### config.mk
export PLATFORM = ihp-sg13g2
export DESIGN_NAME = rs_dispatch
export DESIGN_NICKNAME = d
export VERILOG_FILES = /design/src/rtl/rs_dispatch.sv
export SDC_FILE = /design/constraint.sdc
export NUM_CORES = 1
export LEC_CHECK = 0
export ABC_AREA = 0
export BUFFER_PORTS_ARGS = -buffer_cell sg13g2_buf_4
export CORE_AREA = 18 18 198 201
export CTS_CLUSTER_DIAMETER = 80
export CTS_CLUSTER_SIZE = 8
export DETAILED_ROUTE_END_ITERATION = 10
export DIE_AREA = 0 0 216 219
export PLACE_DENSITY = 0.81
export REMOVE_ABC_BUFFERS = 1
export SYNTH_ARGS = -nofsm -noshare
export SYNTH_HDL_FRONTEND = slang
export SYNTH_SLANG_ARGS = --single-unit
### constraint.sdc
create_clock -name clk1 -period 2.6 [get_ports clk1]
set_clock_uncertainty 0.2 [all_clocks]
set_input_delay 0.39 -clock clk1 [delete_from_list [all_inputs] [get_ports clk1]]
set_output_delay 0.39 -clock clk1 [all_outputs]
set_load 0.02 [all_outputs]
### src/rtl/rs_dispatch.sv
// rs_dispatch: reservation station, oldest-ready dispatch to a shared unit; RS_CDB_BYPASS_EN forwards the CDB into same-cycle dispatch
module rs_dispatch #(
  parameter int RS_DEPTH = 4,
  parameter int ADD_LAT = 2,
  parameter int MUL_LAT = 4,
  parameter int DIV_LAT = 6
) (
  input  logic       clk1,
  input  logic       rst,
  input  logic       issue_v,
  output logic       issue_ready,
  input  logic [3:0] issue_func,
  input  logic [3:0] issue_rd,
  input  logic [2:0] issue_rob,
  input  logic       issue_qj_v,
  input  logic [2:0] issue_qj,
  input  logic [7:0] issue_vj,
  input  logic       issue_qk_v,
  input  logic [2:0] issue_qk,
  input  logic [7:0] issue_vk,
  input  logic       cdb_v,
  input  logic [2:0] cdb_rob,
  input  logic [7:0] cdb_data,
  output logic       exec_b,
  output logic [7:0] rs1_data,
  output logic [7:0] rs2_data,
  output logic [3:0] func,
  output logic [2:0] rob_ind,
  output logic [3:0] rd,
  output logic [3:0] occupancy
);
  localparam int IW = $clog2(RS_DEPTH);
  logic [RS_DEPTH-1:0] val, qj_p, qk_p, hj, hk, rdy;
  logic [2:0] qj [RS_DEPTH];
  logic [2:0] qk [RS_DEPTH];
  logic [7:0] vj [RS_DEPTH];
  logic [7:0] vk [RS_DEPTH];
  logic [3:0] fn [RS_DEPTH];
  logic [3:0] rdr [RS_DEPTH];
  logic [2:0] rb [RS_DEPTH];
  // age = number of older valid entries; the oldest has age 0
  logic [2:0] age [RS_DEPTH];
  logic [7:0] busy;
  logic [3:0] occ;
  logic [IW-1:0] sel, fr;
  logic [2:0] best;
  logic sel_v, disp, iss;
  logic [7:0] dj, dk;
  function automatic logic [7:0] lat_m1(logic [3:0] f);
    return f <= 4'd1 ? 8'(ADD_LAT - 1) : f == 4'd2 ? 8'(MUL_LAT - 1) :
           f == 4'd3 ? 8'(DIV_LAT - 1) : 8'd0;
  endfunction
  assign occupancy = occ;
  assign issue_ready = occ < 4'(RS_DEPTH);
  assign iss = issue_v && issue_ready;
  assign disp = sel_v && busy == 8'd0;
  always_comb begin
    sel_v = 1'b0;
    sel = '0;
    best = '0;
    fr = '0;
    for (int i = 0; i < RS_DEPTH; i++) begin
      hj[i] = val[i] && qj_p[i] && cdb_v && qj[i] == cdb_rob;
      hk[i] = val[i] && qk_p[i] && cdb_v && qk[i] == cdb_rob;
`ifdef RS_CDB_BYPASS_EN
      rdy[i] = val[i] && (!qj_p[i] || hj[i]) && (!qk_p[i] || hk[i]);
`else
      rdy[i] = val[i] && !qj_p[i] && !qk_p[i];
`endif
      if (rdy[i] && (!sel_v || age[i] < best)) begin
        sel_v = 1'b1;
        sel = IW'(i);
        best = age[i];
      end
    end
    for (int i = RS_DEPTH - 1; i >= 0; i--)
      if (!val[i]) fr = IW'(i);
`ifdef RS_CDB_BYPASS_EN
    dj = hj[sel] ? cdb_data : vj[sel];
    dk = hk[sel] ? cdb_data : vk[sel];
`else
    dj = vj[sel];
    dk = vk[sel];
`endif
  end
  always_ff @(posedge clk1) begin
    if (rst) begin
      val <= '0;
      busy <= '0;
      occ <= '0;
      exec_b <= 1'b0;
      rs1_data <= '0;
      rs2_data <= '0;
      func <= '0;
      rob_ind <= '0;
      rd <= '0;
    end else begin
      exec_b <= disp;
      if (disp) begin
        rs1_data <= dj;
        rs2_data <= dk;
        func <= fn[sel];
        rob_ind <= rb[sel];
        rd <= rdr[sel];
        busy <= lat_m1(fn[sel]);
      end else if (busy != 8'd0) begin
        busy <= busy - 8'd1;
      end
      occ <= occ + 4'(iss) - 4'(disp);
      for (int i = 0; i < RS_DEPTH; i++) begin
        if (hj[i]) begin
          vj[i] <= cdb_data;
          qj_p[i] <= 1'b0;
        end
        if (hk[i]) begin
          vk[i] <= cdb_data;
          qk_p[i] <= 1'b0;
        end
        if (disp && sel == IW'(i)) val[i] <= 1'b0;
        if (disp && val[i] && age[i] > best) age[i] <= age[i] - 3'd1;
      end
      if (iss) begin
        val[fr] <= 1'b1;
        fn[fr] <= issue_func;
        rdr[fr] <= issue_rd;
        rb[fr] <= issue_rob;
        qj[fr] <= issue_qj;
        qk[fr] <= issue_qk;
        qj_p[fr] <= issue_qj_v && !(cdb_v && cdb_rob == issue_qj);
        qk_p[fr] <= issue_qk_v && !(cdb_v && cdb_rob == issue_qk);
        vj[fr] <= issue_qj_v ? cdb_data : issue_vj;
        vk[fr] <= issue_qk_v ? cdb_data : issue_vk;
        age[fr] <= 3'(occ - 4'(disp));
      end
    end
  end
endmodule

### ihp-sg13g2_excerpts/config.mk
# From ihp-sg13g2/config.mk (excerpt)
# The design's config.mk overrides what is set with ?=.
export DONT_USE_CELLS += \
sg13g2_lgcp_1 \
sg13g2_sighold \
sg13g2_slgcp_1 \
sg13g2_dfrbp_2
export MIN_ROUTING_LAYER    ?= Metal2
export MAX_ROUTING_LAYER    ?= Metal5
### ihp-sg13g2_excerpts/tech.lef
# From ihp-sg13g2/lef/sg13g2_tech.lef (excerpt)
LAYER Metal2
  TYPE ROUTING ;
  DIRECTION VERTICAL ;
  PITCH 0.48 ;
  WIDTH 0.20 ;
END Metal2
LAYER Metal3
  TYPE ROUTING ;
  DIRECTION HORIZONTAL ;
  PITCH 0.42 ;
  WIDTH 0.20 ;
END Metal3
LAYER Metal4
  TYPE ROUTING ;
  DIRECTION VERTICAL ;
  PITCH 0.48 ;
  WIDTH 0.20 ;
END Metal4
LAYER Metal5
  TYPE ROUTING ;
  DIRECTION HORIZONTAL ;
  PITCH 0.42 ;
  WIDTH 0.20 ;
END Metal5
# From ihp-sg13g2/lef/sg13g2_stdcell.lef (excerpt)
SITE CoreSite
  CLASS CORE ;
  SIZE 0.48 BY 3.78 ;
END CoreSite
### ihp-sg13g2_excerpts/setRC.tcl
# From ihp-sg13g2/setRC.tcl (excerpt)
# Resistance in kohm and capacitance in pF, per um of wire. Final timing uses extracted values instead.
set_layer_rc -layer Metal2 -resistance 2.53519E-03 -capacitance 1.69121E-04
set_layer_rc -layer Metal3 -resistance 1.54329E-03 -capacitance 1.82832E-04
set_layer_rc -layer Metal4 -resistance 6.31424E-04 -capacitance 1.66454E-04
set_layer_rc -layer Metal5 -resistance 6.84051E-04 -capacitance 8.57431E-05
set_wire_rc -signal -resistance 2.07259E-03 -capacitance 1.73072E-04
set_wire_rc -clock -resistance 2.48603E-03 -capacitance 1.44812E-04
### ihp-sg13g2_excerpts/cells.lib
/* An excerpt, not the whole library; the values are those that the flow read. It holds, for a
   selection of cell families, the type with the most instances after synthesis of the first run. It
   also covers part of the worst setup path after synthesis of the first run. Some of that path's
   arcs have their delay table, with only the index points near the path's slews and loads. Further
   tables are examples, with their first few index points only. Everything else is left out. */
/* ihp-sg13g2/lib/sg13g2_stdcell_typ_1p20V_25C.lib */
library (sg13g2_stdcell_typ_1p20V_25C) {
  delay_model : table_lookup;
  capacitive_load_unit (1,pf);
  leakage_power_unit : "1pW";
  time_unit : "1ns";
  voltage_unit : "1V";
  input_threshold_pct_fall : 50;
  input_threshold_pct_rise : 50;
  nom_temperature : 25;
  nom_voltage : 1.2;
  output_threshold_pct_fall : 50;
  output_threshold_pct_rise : 50;
  slew_lower_threshold_pct_fall : 20;
  slew_lower_threshold_pct_rise : 20;
  slew_upper_threshold_pct_fall : 80;
  slew_upper_threshold_pct_rise : 80;
  operating_conditions (sg13g2_stdcell_typ_1p20V_25C) {
    process : 1;
    temperature : 25;
    voltage : 1.2;
  }
  lu_table_template (TIMING_DELAY_7x7ds1) {
    variable_1 : input_net_transition;
    variable_2 : total_output_net_capacitance;
  }
  power_lut_template (passive_POWER_7x1ds1) {
    variable_1 : input_transition_time;
  }
  cell (sg13g2_a21oi_1) {
    area : 9.072;
    pin (Y) {
      direction : "output";
      function : "!((A1*A2)+B1)";
      max_capacitance : 0.3;
      timing () {
        related_pin : "A2";
        timing_sense : negative_unate;
        timing_type : combinational;
        cell_fall (TIMING_DELAY_7x7ds1) {
          index_1 ("0.0186, 0.0966, 0.174");
          index_2 ("0.001, 0.0234");
          values ( \
            "0.0437264, 0.138243", \
            "0.0725252, 0.175583", \
            "0.0914559, 0.207923" \
          );
        }
      }
    }
    pin (A1) {
      direction : "input";
      capacitance : 0.00301392;
    }
    pin (A2) {
      direction : "input";
      capacitance : 0.00304949;
    }
    pin (B1) {
      direction : "input";
      capacitance : 0.00287829;
    }
  }
  cell (sg13g2_and3_1) {
    area : 12.7008;
    pin (X) {
      direction : "output";
      function : "(A*B*C)";
      max_capacitance : 0.3;
      timing () {
        related_pin : "C";
        timing_sense : positive_unate;
        timing_type : combinational;
        cell_fall (TIMING_DELAY_7x7ds1) {
          index_1 ("0.0186, 0.0966");
          index_2 ("0.001, 0.0234, 0.039");
          values ( \
            "0.0691248, 0.127808, 0.163167", \
            "0.107598, 0.167, 0.202496" \
          );
        }
      }
    }
    pin (A) {
      direction : "input";
      capacitance : 0.00253572;
    }
    pin (B) {
      direction : "input";
      capacitance : 0.00251441;
    }
    pin (C) {
      direction : "input";
      capacitance : 0.00252248;
    }
  }
  cell (sg13g2_buf_4) {
    area : 14.5152;
    pin (X) {
      direction : "output";
      function : "A";
      max_capacitance : 1.2;
      timing () {
        related_pin : "A";
        timing_sense : positive_unate;
        timing_type : combinational;
        cell_fall (TIMING_DELAY_7x7ds1) {
          index_1 ("0.0186, 0.0966");
          index_2 ("0.001, 0.0936");
          values ( \
            "0.0624446, 0.126646", \
            "0.0998451, 0.165055" \
          );
        }
      }
    }
    pin (A) {
      direction : "input";
      capacitance : 0.00370215;
    }
  }
  cell (sg13g2_dfrbpq_1) {
    area : 48.9888;
    cell_leakage_power : 510.516;
    pin (Q) {
      direction : "output";
      function : "IQ";
      max_capacitance : 0.3;
    }
    pin (CLK) {
      direction : "input";
      capacitance : 0.00276968;
      internal_power () {
        rise_power (passive_POWER_7x1ds1) {
          index_1 ("0.0186, 0.0966");
          values ( \
            "0.0110468, 0.0106605" \
          );
        }
      }
    }
    pin (D) {
      direction : "input";
      capacitance : 0.00141962;
    }
    pin (RESET_B) {
      direction : "input";
      capacitance : 0.00508666;
    }
    ff (IQ,IQN) {
      clear : "RESET_B'";
      clocked_on : "CLK";
      next_state : "D";
    }
  }
  cell (sg13g2_nand2b_1) {
    area : 9.072;
    pin (Y) {
      direction : "output";
      function : "!(!A_N*B)";
      max_capacitance : 0.3;
      timing () {
        related_pin : "A_N";
        timing_sense : positive_unate;
        timing_type : combinational;
        cell_rise (TIMING_DELAY_7x7ds1) {
          index_1 ("0.0186, 0.0966, 0.174");
          index_2 ("0.001, 0.0234");
          values ( \
            "0.0520899, 0.117563", \
            "0.0854411, 0.151485", \
            "0.106475, 0.173123" \
          );
        }
      }
    }
    pin (A_N) {
      direction : "input";
      capacitance : 0.00224218;
    }
    pin (B) {
      direction : "input";
      capacitance : 0.00302537;
    }
  }
  cell (sg13g2_nor2_1) {
    area : 7.2576;
    cell_leakage_power : 82.9235;
    pin (Y) {
      direction : "output";
      function : "!(A+B)";
      max_capacitance : 0.3;
    }
    pin (A) {
      direction : "input";
      capacitance : 0.00304068;
    }
    pin (B) {
      direction : "input";
      capacitance : 0.00291906;
    }
  }
  cell (sg13g2_o21ai_1) {
    area : 9.072;
    cell_leakage_power : 126.64;
    pin (Y) {
      direction : "output";
      function : "!((A1+A2)*B1)";
      max_capacitance : 0.3;
    }
    pin (A1) {
      direction : "input";
      capacitance : 0.00337155;
    }
    pin (A2) {
      direction : "input";
      capacitance : 0.0033406;
    }
    pin (B1) {
      direction : "input";
      capacitance : 0.00320963;
    }
  }
  cell (sg13g2_or2_2) {
    area : 10.8864;
    pin (X) {
      direction : "output";
      function : "(A+B)";
      max_capacitance : 0.6;
      timing () {
        related_pin : "A";
        timing_sense : positive_unate;
        timing_type : combinational;
        cell_fall (TIMING_DELAY_7x7ds1) {
          index_1 ("0.0186, 0.0966");
          index_2 ("0.001, 0.0468");
          values ( \
            "0.120569, 0.199018", \
            "0.151225, 0.230196" \
          );
        }
      }
    }
    pin (A) {
      direction : "input";
      capacitance : 0.00245609;
    }
    pin (B) {
      direction : "input";
      capacitance : 0.00228363;
    }
  }
}
== Use of the excerpt's cells after synthesis of the first run ==
{| class="wikitable"
|+ Instances and area
! cell type !! count !! total area (um2)
|-
| nor2_1 || 213 || 1545.9
|-
| dfrbpq_1 || 196 || 9601.8
|-
| o21ai_1 || 109 || 988.8
|-
| a21oi_1 || 64 || 580.6
|-
| nand2b_1 || 14 || 127.0
|-
| and3_1 || 6 || 76.2
|-
| buf_4 || 2 || 29.0
|-
| or2_2 || 1 || 10.9
|-
| other types (31) || 566 || 6135.2
|-
| all cells || 1171 || 19095.5
|}

== Worst setup path after synthesis of the first run, arc by arc ==
OpenSTA, ideal clock, no wires.

* Path kind: register -> register
* Launch clock arrival: 0.0000 ns

{| class="wikitable"
|+ Arcs
! cell type !! timing arc !! edges !! input slew (ns) !! fanout !! load (pF) !! arc delay (ns)
|-
| dfrbpq_1 || CLK->Q || rise->rise || 0.0000 || 3 || 0.0088 || 0.1699
|-
| nor2b_2 || B_N->Y || rise->rise || 0.0469 || 4 || 0.0117 || 0.1240
|-
| nor2b_2 || B_N->Y || rise->rise || 0.0696 || 4 || 0.0108 || 0.1323
|-
| nand3b_1 || B->Y || rise->fall || 0.0687 || 4 || 0.0116 || 0.1390
|-
| a22oi_1 || B1->Y || fall->rise || 0.1237 || 1 || 0.0087 || 0.1439
|-
| buf_8 || A->X || rise->rise || 0.1243 || 8 || 0.0274 || 0.1131
|-
| a21oi_1 || A2->Y || rise->fall || 0.0319 || 2 || 0.0055 || 0.0680
|-
| or2_2 || A->X || fall->fall || 0.0560 || 2 || 0.0061 || 0.1440
|-
| a221oi_1 || B1->Y || fall->rise || 0.0379 || 3 || 0.0083 || 0.1674
|-
| nand2b_1 || A_N->Y || rise->rise || 0.1727 || 1 || 0.0087 || 0.1290
|-
| buf_8 || A->X || rise->rise || 0.0553 || 7 || 0.0297 || 0.0850
|-
| a221oi_1 || A1->Y || rise->fall || 0.0298 || 2 || 0.0057 || 0.0776
|-
| or4_1 || C->X || fall->fall || 0.0828 || 1 || 0.0036 || 0.1972
|-
| buf_4 || A->X || fall->fall || 0.0439 || 4 || 0.0109 || 0.0815
|-
| and3_1 || C->X || fall->fall || 0.0245 || 1 || 0.0025 || 0.0759
|-
| or3_1 || B->X || fall->fall || 0.0212 || 1 || 0.0014 || 0.1305
|}

* Arrival time: 1.9782 ns
* Data required time: 2.2788 ns
* Slack: 0.3005 ns

==> flow_metrics.env, run 1 <==
export IMPL_status="finished, violations left"
export IMPL_violations="max-fanout violations"
export IMPL_dp_hpwl_microns=29800
export IMPL_fanout_violations=1
export IMPL_cap_violations=0
export IMPL_diodes=0
export IMPL_drt_wl_total_microns=39400
export IMPL_rows=48
export IMPL_wl_metal2_microns=21400
export IMPL_setup_worst_path_class="reg2reg"
export IMPL_top_layer_used="Metal5"
export IMPL_power_density_mw_per_mm2=475
export IMPL_slew_viol_final=0
export IMPL_rsz0062_at_grt="yes"
export IMPL_min_period_ns=2.51
export IMPL_nNetsFinal=1578
export IMPL_period_share_pct=96.7
export IMPL_start_util_pct=58.6
export IMPL_path_clk_slew_ns=0.03
export IMPL_final_common_cell="nor2_1"
export IMPL_layout_common_cells="nor2_1 (212), tiehi (196), dfrbpq_1 (192)"
export IMPL_cts_tree="built"
export IMPL_routed_wl_metal4_microns=1580
export IMPL_final_layout_size_suffix_gt1_share_pct=11.3
export IMPL_crit_path_max_fanout=7
export IMPL_fp_dieW_microns=216
export IMPL_grt_use_total_pct=11.0
export IMPL_tightest_slew_ns=0.539
export IMPL_synth_cell_types=39
export IMPL_die_h_microns=219
export IMPL_tns_ns=0
export IMPL_yosys_warnings=1
export IMPL_utilization_pct=72.1
export IMPL_netlist_instances=1171
export IMPL_overflow=0
export IMPL_hold_path_class="in2reg"
export IMPL_die_area_sq_mm=0.0473
export IMPL_io_pins=83
export IMPL_finalSetupViolCount=0
export IMPL_drtPass1Iterations=4
export IMPL_endpoint_kind="flop"
export IMPL_clkLatencyLatePin_ns=0.38
export IMPL_drtAntennaViolNets=0
export IMPL_drc=0
export IMPL_hold_viol_final=0
export IMPL_cp_arrival_ns=2.57
export IMPL_dp_cells=1441
export IMPL_fmax_mhz=398
export IMPL_cts_htree_levels=5
export IMPL_routabilityCongestion=0.510
export IMPL_finalPower_mw=11.2
export IMPL_numCtsBuffers=49
export IMPL_num_vias=9090
export IMPL_via_per_inst=5.94
export IMPL_well_tap_count=0
export IMPL_clockBufferDepth=3
export IMPL_synth_seq_area_share_pct=50.3
export IMPL_slew_headroom_pct=78.5
export IMPL_leakagePower_nw=739
export IMPL_synthesis_area_sq_mm=0.0191
export IMPL_ys_flop_type="dfrbpq_1"
export IMPL_grt_pass1_vias=9000
export IMPL_synthToLayoutAreaGrowth_pct=23.0
export IMPL_worstPathRequired_ns=2.66
export IMPL_crit_path_start_kind="flop"
export IMPL_io_buffers=82
export IMPL_cts_root_buf="buf_8"
export IMPL_syn_area_per_cell_sq_um=16.3
export IMPL_core_sq_mm=0.0326
export IMPL_drt_iter0_drc=548
export IMPL_nFillCells=1422
export IMPL_finalNonFillerCells=1530
export IMPL_vdd_drop_max_uv=7380
export IMPL_wl_metal3_microns=16300
export IMPL_grt_max_degree=17
export IMPL_grt_pass1_wl_microns=61100
export IMPL_wl_per_cell_microns=25.7
export IMPL_synth_ff_latch_count=196
export IMPL_numClockSinks=196
export IMPL_antenna_found_initial=0
-- worst max-delay path, cell delays in order (launching register included) --
cell      delay (ns)
dfrbpq_1        0.19
nor2b_2         0.13
nor2b_2         0.15
nand3b_1        0.18
a22oi_1         0.13
buf_4           0.15
o21ai_1         0.10
and3_1          0.13
a221oi_1        0.27
nand2b_1        0.16
a221oi_1        0.11
or4_1           0.26
and3_1          0.10
or3_1           0.12
-- synth_stat cells (12+ instances only) --
cell type  number  share of area (%)
nand4_1        12               0.68
or2_1          13               0.62
nand2b_1       14               0.67
nor2_1        213                8.1
xor2_1         27                2.1
o21ai_1       109                5.2
dfrbpq_1      196                 50
nand3_1        16               0.76
and2_1         50                2.4
mux2_1         77                7.3
nand2_1        74                2.8
inv_1          26               0.74
nor3_1         88                4.2
a21oi_1        64                3.0
buf_1          69                2.6
a22oi_1        29                1.6
-- layout make-up --
type	count	area, sq um	area share [%]
Sequential cell	196	9610	40.9
Multi-Input combinational cell	859	8520	36.2
Timing Repair Buffer	198	2270	9.65
Clock buffer	49	1500	6.40
Tie cell	196	1420	6.05
Inverter	28	156	0.664
Clock inverter	4	21.8	0.0927
-- metal layers --
layer	GRT usage [%]	up-vias
Metal1	-	4657
Metal2	29.5	4131
Metal3	16.0	298
Metal4	0.150	4
Metal5	0	-
-- stage by stage --
| stage | hold WS (ns) | instance area [sq um] | worst slack [ns] |
|---|---|---|---|
| floorplan | 0.0802 | 19700 | -0.728 |
| global placement | 0.0925 | 21500 | 0.151 |
| detailed placement | 0.0968 | 21500 | -0.0258 |
| CTS | 0.0000602 | 23300 | 0.0747 |
| global route | 0.0105 | 23500 | -0.0504 |
| finish | 0.0246 | 23500 | 0.0866 |
-- path summary, 6_finish.rpt --
path,startpoint,endpoint,slack (ns),cells past startpoint
max reg2reg,val[0],age[0][1],0.09,13
max,val[0],age[0][1],0.09,13
min reg2reg,func[1],func[1],0.11,2
min,issue_vk[3],vk[2][3],0.02,3
-- state kept, by name, summed over array words and instances (netlist names) --
| signal | count |
|---|---|
| fn | 16 |
| occupancy | 4 |
| func | 4 |
| rs1_data | 8 |
| exec_b | 1 |
| rb | 12 |
| qk | 12 |
| rob_ind | 3 |
| vk | 32 |
| qj | 12 |
| age | 12 |
| qk_p | 4 |
| val | 4 |
| vj | 32 |
| rd | 4 |
| qj_p | 4 |
| rs2_data | 8 |
| busy | 8 |
| rdr | 16 |
-- what timing repair did --
action / 4_1_cts / 5_1_grt
pin swaps: 1 / 14
gates cloned: 0 / 0
setup endpoints to repair: 15 / 35
resized for setup: 0 / 16
hold buffers: 17 / 5
setup buffers: 2 / 12
endpoints found under the hold margin: 26 / 17
-- power breakdown --
group	internal, mW	switching (mW)
registers	5.49	0.417
logic	1.16	1.32
clock network	1.83	0.928
-- cells by family after synthesis --
group / share of synthesized area, %
muxes: 7.73
buffers and inverters: 5.19
and+or+nand+nor: 23.1
DFF: 50.3
xor gates and xnor gates: 2.89
other: 0.0380
AOI/OAI and AO/OA: 10.8
(Power assumes the default switching activity.)
==> inputs of run 2 (changes only) <==
--- a/config.mk
+++ b/config.mk
@@ -7,11 +7,11 @@
 export LEC_CHECK = 0
 export ABC_AREA = 0
 export BUFFER_PORTS_ARGS = -buffer_cell sg13g2_buf_4
-export CORE_AREA = 18 18 198 201
+export CORE_AREA = 17 17 224 176
 export CTS_CLUSTER_DIAMETER = 80
 export CTS_CLUSTER_SIZE = 8
 export DETAILED_ROUTE_END_ITERATION = 10
-export DIE_AREA = 0 0 216 219
+export DIE_AREA = 0 0 241 193
 export PLACE_DENSITY = 0.81
 export REMOVE_ABC_BUFFERS = 1
 export SYNTH_ARGS = -nofsm -noshare
==> flow_metrics.env, run 2 (synthesis results as in run 1) <==
export IMPL_final_common_cell="nor2_1"
export IMPL_dp_hpwl_microns=30200
export IMPL_well_tap_count=0
export IMPL_cts_tree="built"
export IMPL_die_area_sq_mm=0.0465
export IMPL_grt_max_degree=17
export IMPL_final_layout_size_suffix_gt1_share_pct=11.1
export IMPL_finalNonFillerCells=1517
export IMPL_rows=41
export IMPL_drt_wl_total_microns=39700
export IMPL_cts_root_buf="buf_8"
export IMPL_layout_common_cells="nor2_1 (212), tiehi (196), dfrbpq_1 (195)"
export IMPL_fanout_violations=1
export IMPL_numClockSinks=196
export IMPL_wl_metal3_microns=18300
export IMPL_hold_viol_final=0
export IMPL_grt_use_total_pct=11.3
export IMPL_reg_top3="vj x32, vk x32"
export IMPL_die_h_microns=193
export IMPL_drtAntennaViolNets=0
export IMPL_tightest_slew_ns=0.453
export IMPL_drt_iter0_drc=581
export IMPL_slew_viol_final=0
export IMPL_path_clk_slew_ns=0.03
export IMPL_numCtsBuffers=49
export IMPL_clkLatencyLatePin_ns=0.37
export IMPL_num_vias=9022
export IMPL_drtPass1Iterations=5
export IMPL_start_util_pct=59.7
export IMPL_violations="max-fanout violations"
export IMPL_core_sq_mm=0.0320
export IMPL_period_share_pct=98.7
export IMPL_tns_ns=0
export IMPL_leakagePower_nw=699
export IMPL_worstPathRequired_ns=2.63
export IMPL_io_buffers=82
export IMPL_fmax_mhz=390
export IMPL_endpoint_kind="flop"
export IMPL_wl_per_cell_microns=26.2
export IMPL_wl_metal2_microns=19700
export IMPL_nNetsFinal=1565
export IMPL_status="finished, violations left"
export IMPL_antenna_found_initial=0
export IMPL_overflow=0
export IMPL_routed_wl_metal4_microns=1630
export IMPL_clockBufferDepth=3
export IMPL_multiInputGateArea_sq_mm=0.00851
export IMPL_cp_arrival_ns=2.60
export IMPL_fp_dieW_microns=241
export IMPL_io_pins=83
export IMPL_grt_pass1_wl_microns=61200
export IMPL_seqCellArea_sq_mm=0.00960
export IMPL_diodes=0
export IMPL_vdd_drop_max_uv=5180
export IMPL_nFillCells=1437
export IMPL_via_per_inst=5.95
export IMPL_grt_pass1_vias=9093
export IMPL_slew_headroom_pct=81.9
export IMPL_setup_worst_path_class="reg2reg"
export IMPL_finalPower_mw=11.2
export IMPL_drc=0
export IMPL_crit_path_start_kind="flop"
export IMPL_finalSetupViolCount=0
export IMPL_hold_path_class="in2reg"
export IMPL_utilization_pct=73.0
export IMPL_synthToLayoutAreaGrowth_pct=22.2
export IMPL_crit_path_max_fanout=5
export IMPL_routabilityCongestion=0.492
export IMPL_cts_htree_levels=5
export IMPL_min_period_ns=2.57
export IMPL_cap_violations=0
export IMPL_power_density_mw_per_mm2=478
export IMPL_dp_cells=1441
==> run 2: cell count changes in the layout (fill, tap and decap cells not counted), sizes merged <==
cell and change:
dlygate4sd3 -12, buf -1
==> run 2: final cells by class <==
class,count,share of cell area [%]
Clock buffer,49,6.45
Tie cell,196,6.10
Multi-Input combinational cell,859,36.5
Sequential cell,196,41.2
Clock inverter,4,0.0933
Inverter,28,0.669
Timing Repair Buffer,185,9.07
==> run 2: power breakdown <==
group | switching (mW) | internal (mW)
sequential | 0.432 | 5.49
combinational | 1.32 | 1.15
clock | 0.931 | 1.83
total | 2.69 | 8.47
==> run 2: final timing paths <==
| path | startpoint | to | slack, ns | cells past startpoint |
|---|---|---|---|---|
| worst max-delay path | age[0][2] | age[2][1] | 0.03 | 14 |
| worst min-delay path | issue_qk[0] | qk[1][0] | 0.03 | 2 |
| worst max register to register | age[0][2] | age[2][1] | 0.03 | 14 |
| worst min register to register | func[1] | func[1] | 0.11 | 2 |
==> run 2: stage by stage <==
step / hold WS, ns / cell area, sq um / setup WS (ns)
2_1_floorplan: 0.0802 / 19700 / -0.728
3_3_place_gp: 0.0916 / 21500 / 0.137
3_5_place_dp: 0.0983 / 21500 / -0.0505
4_1_cts: 0.000955 / 23200 / 0.00375
5_1_grt: 0.0000941 / 23300 / -0.0432
6_report: 0.0279 / 23300 / 0.0335
==> run 2: worst max-delay path: stages, from the launching register on <==
cell and delay (ns):
dfrbpq_1 0.24, inv_1 0.09, a221oi_1 0.19, nand3b_1 0.15, buf_1 0.12, a21oi_1 0.10
and3_1 0.13, nor4_2 0.21, a221oi_1 0.15, buf_2 0.12, nor2_2 0.11, mux2_1 0.21
a22oi_1 0.17, mux2_1 0.20, o21ai_1 0.04
==> run 2: routing by layer <==
metal	share of wire, %	global-route usage, %	vias up
Metal3	46	18.8	287
Metal5	0.24	0	-
Metal4	4.1	0.163	13
Metal2	50	27.2	4090
Metal1	-	-	4632
==> run 2: timing repair <==
action / 4_1_cts / 5_1_grt
endpoints found under the setup margin: 8 / 35
endpoints found under the hold margin: 12 / 3
gates resized for setup: 2 / 6
hold buffers: 8 / 2
setup buffers: 1 / 12
pin swaps: 1 / 6
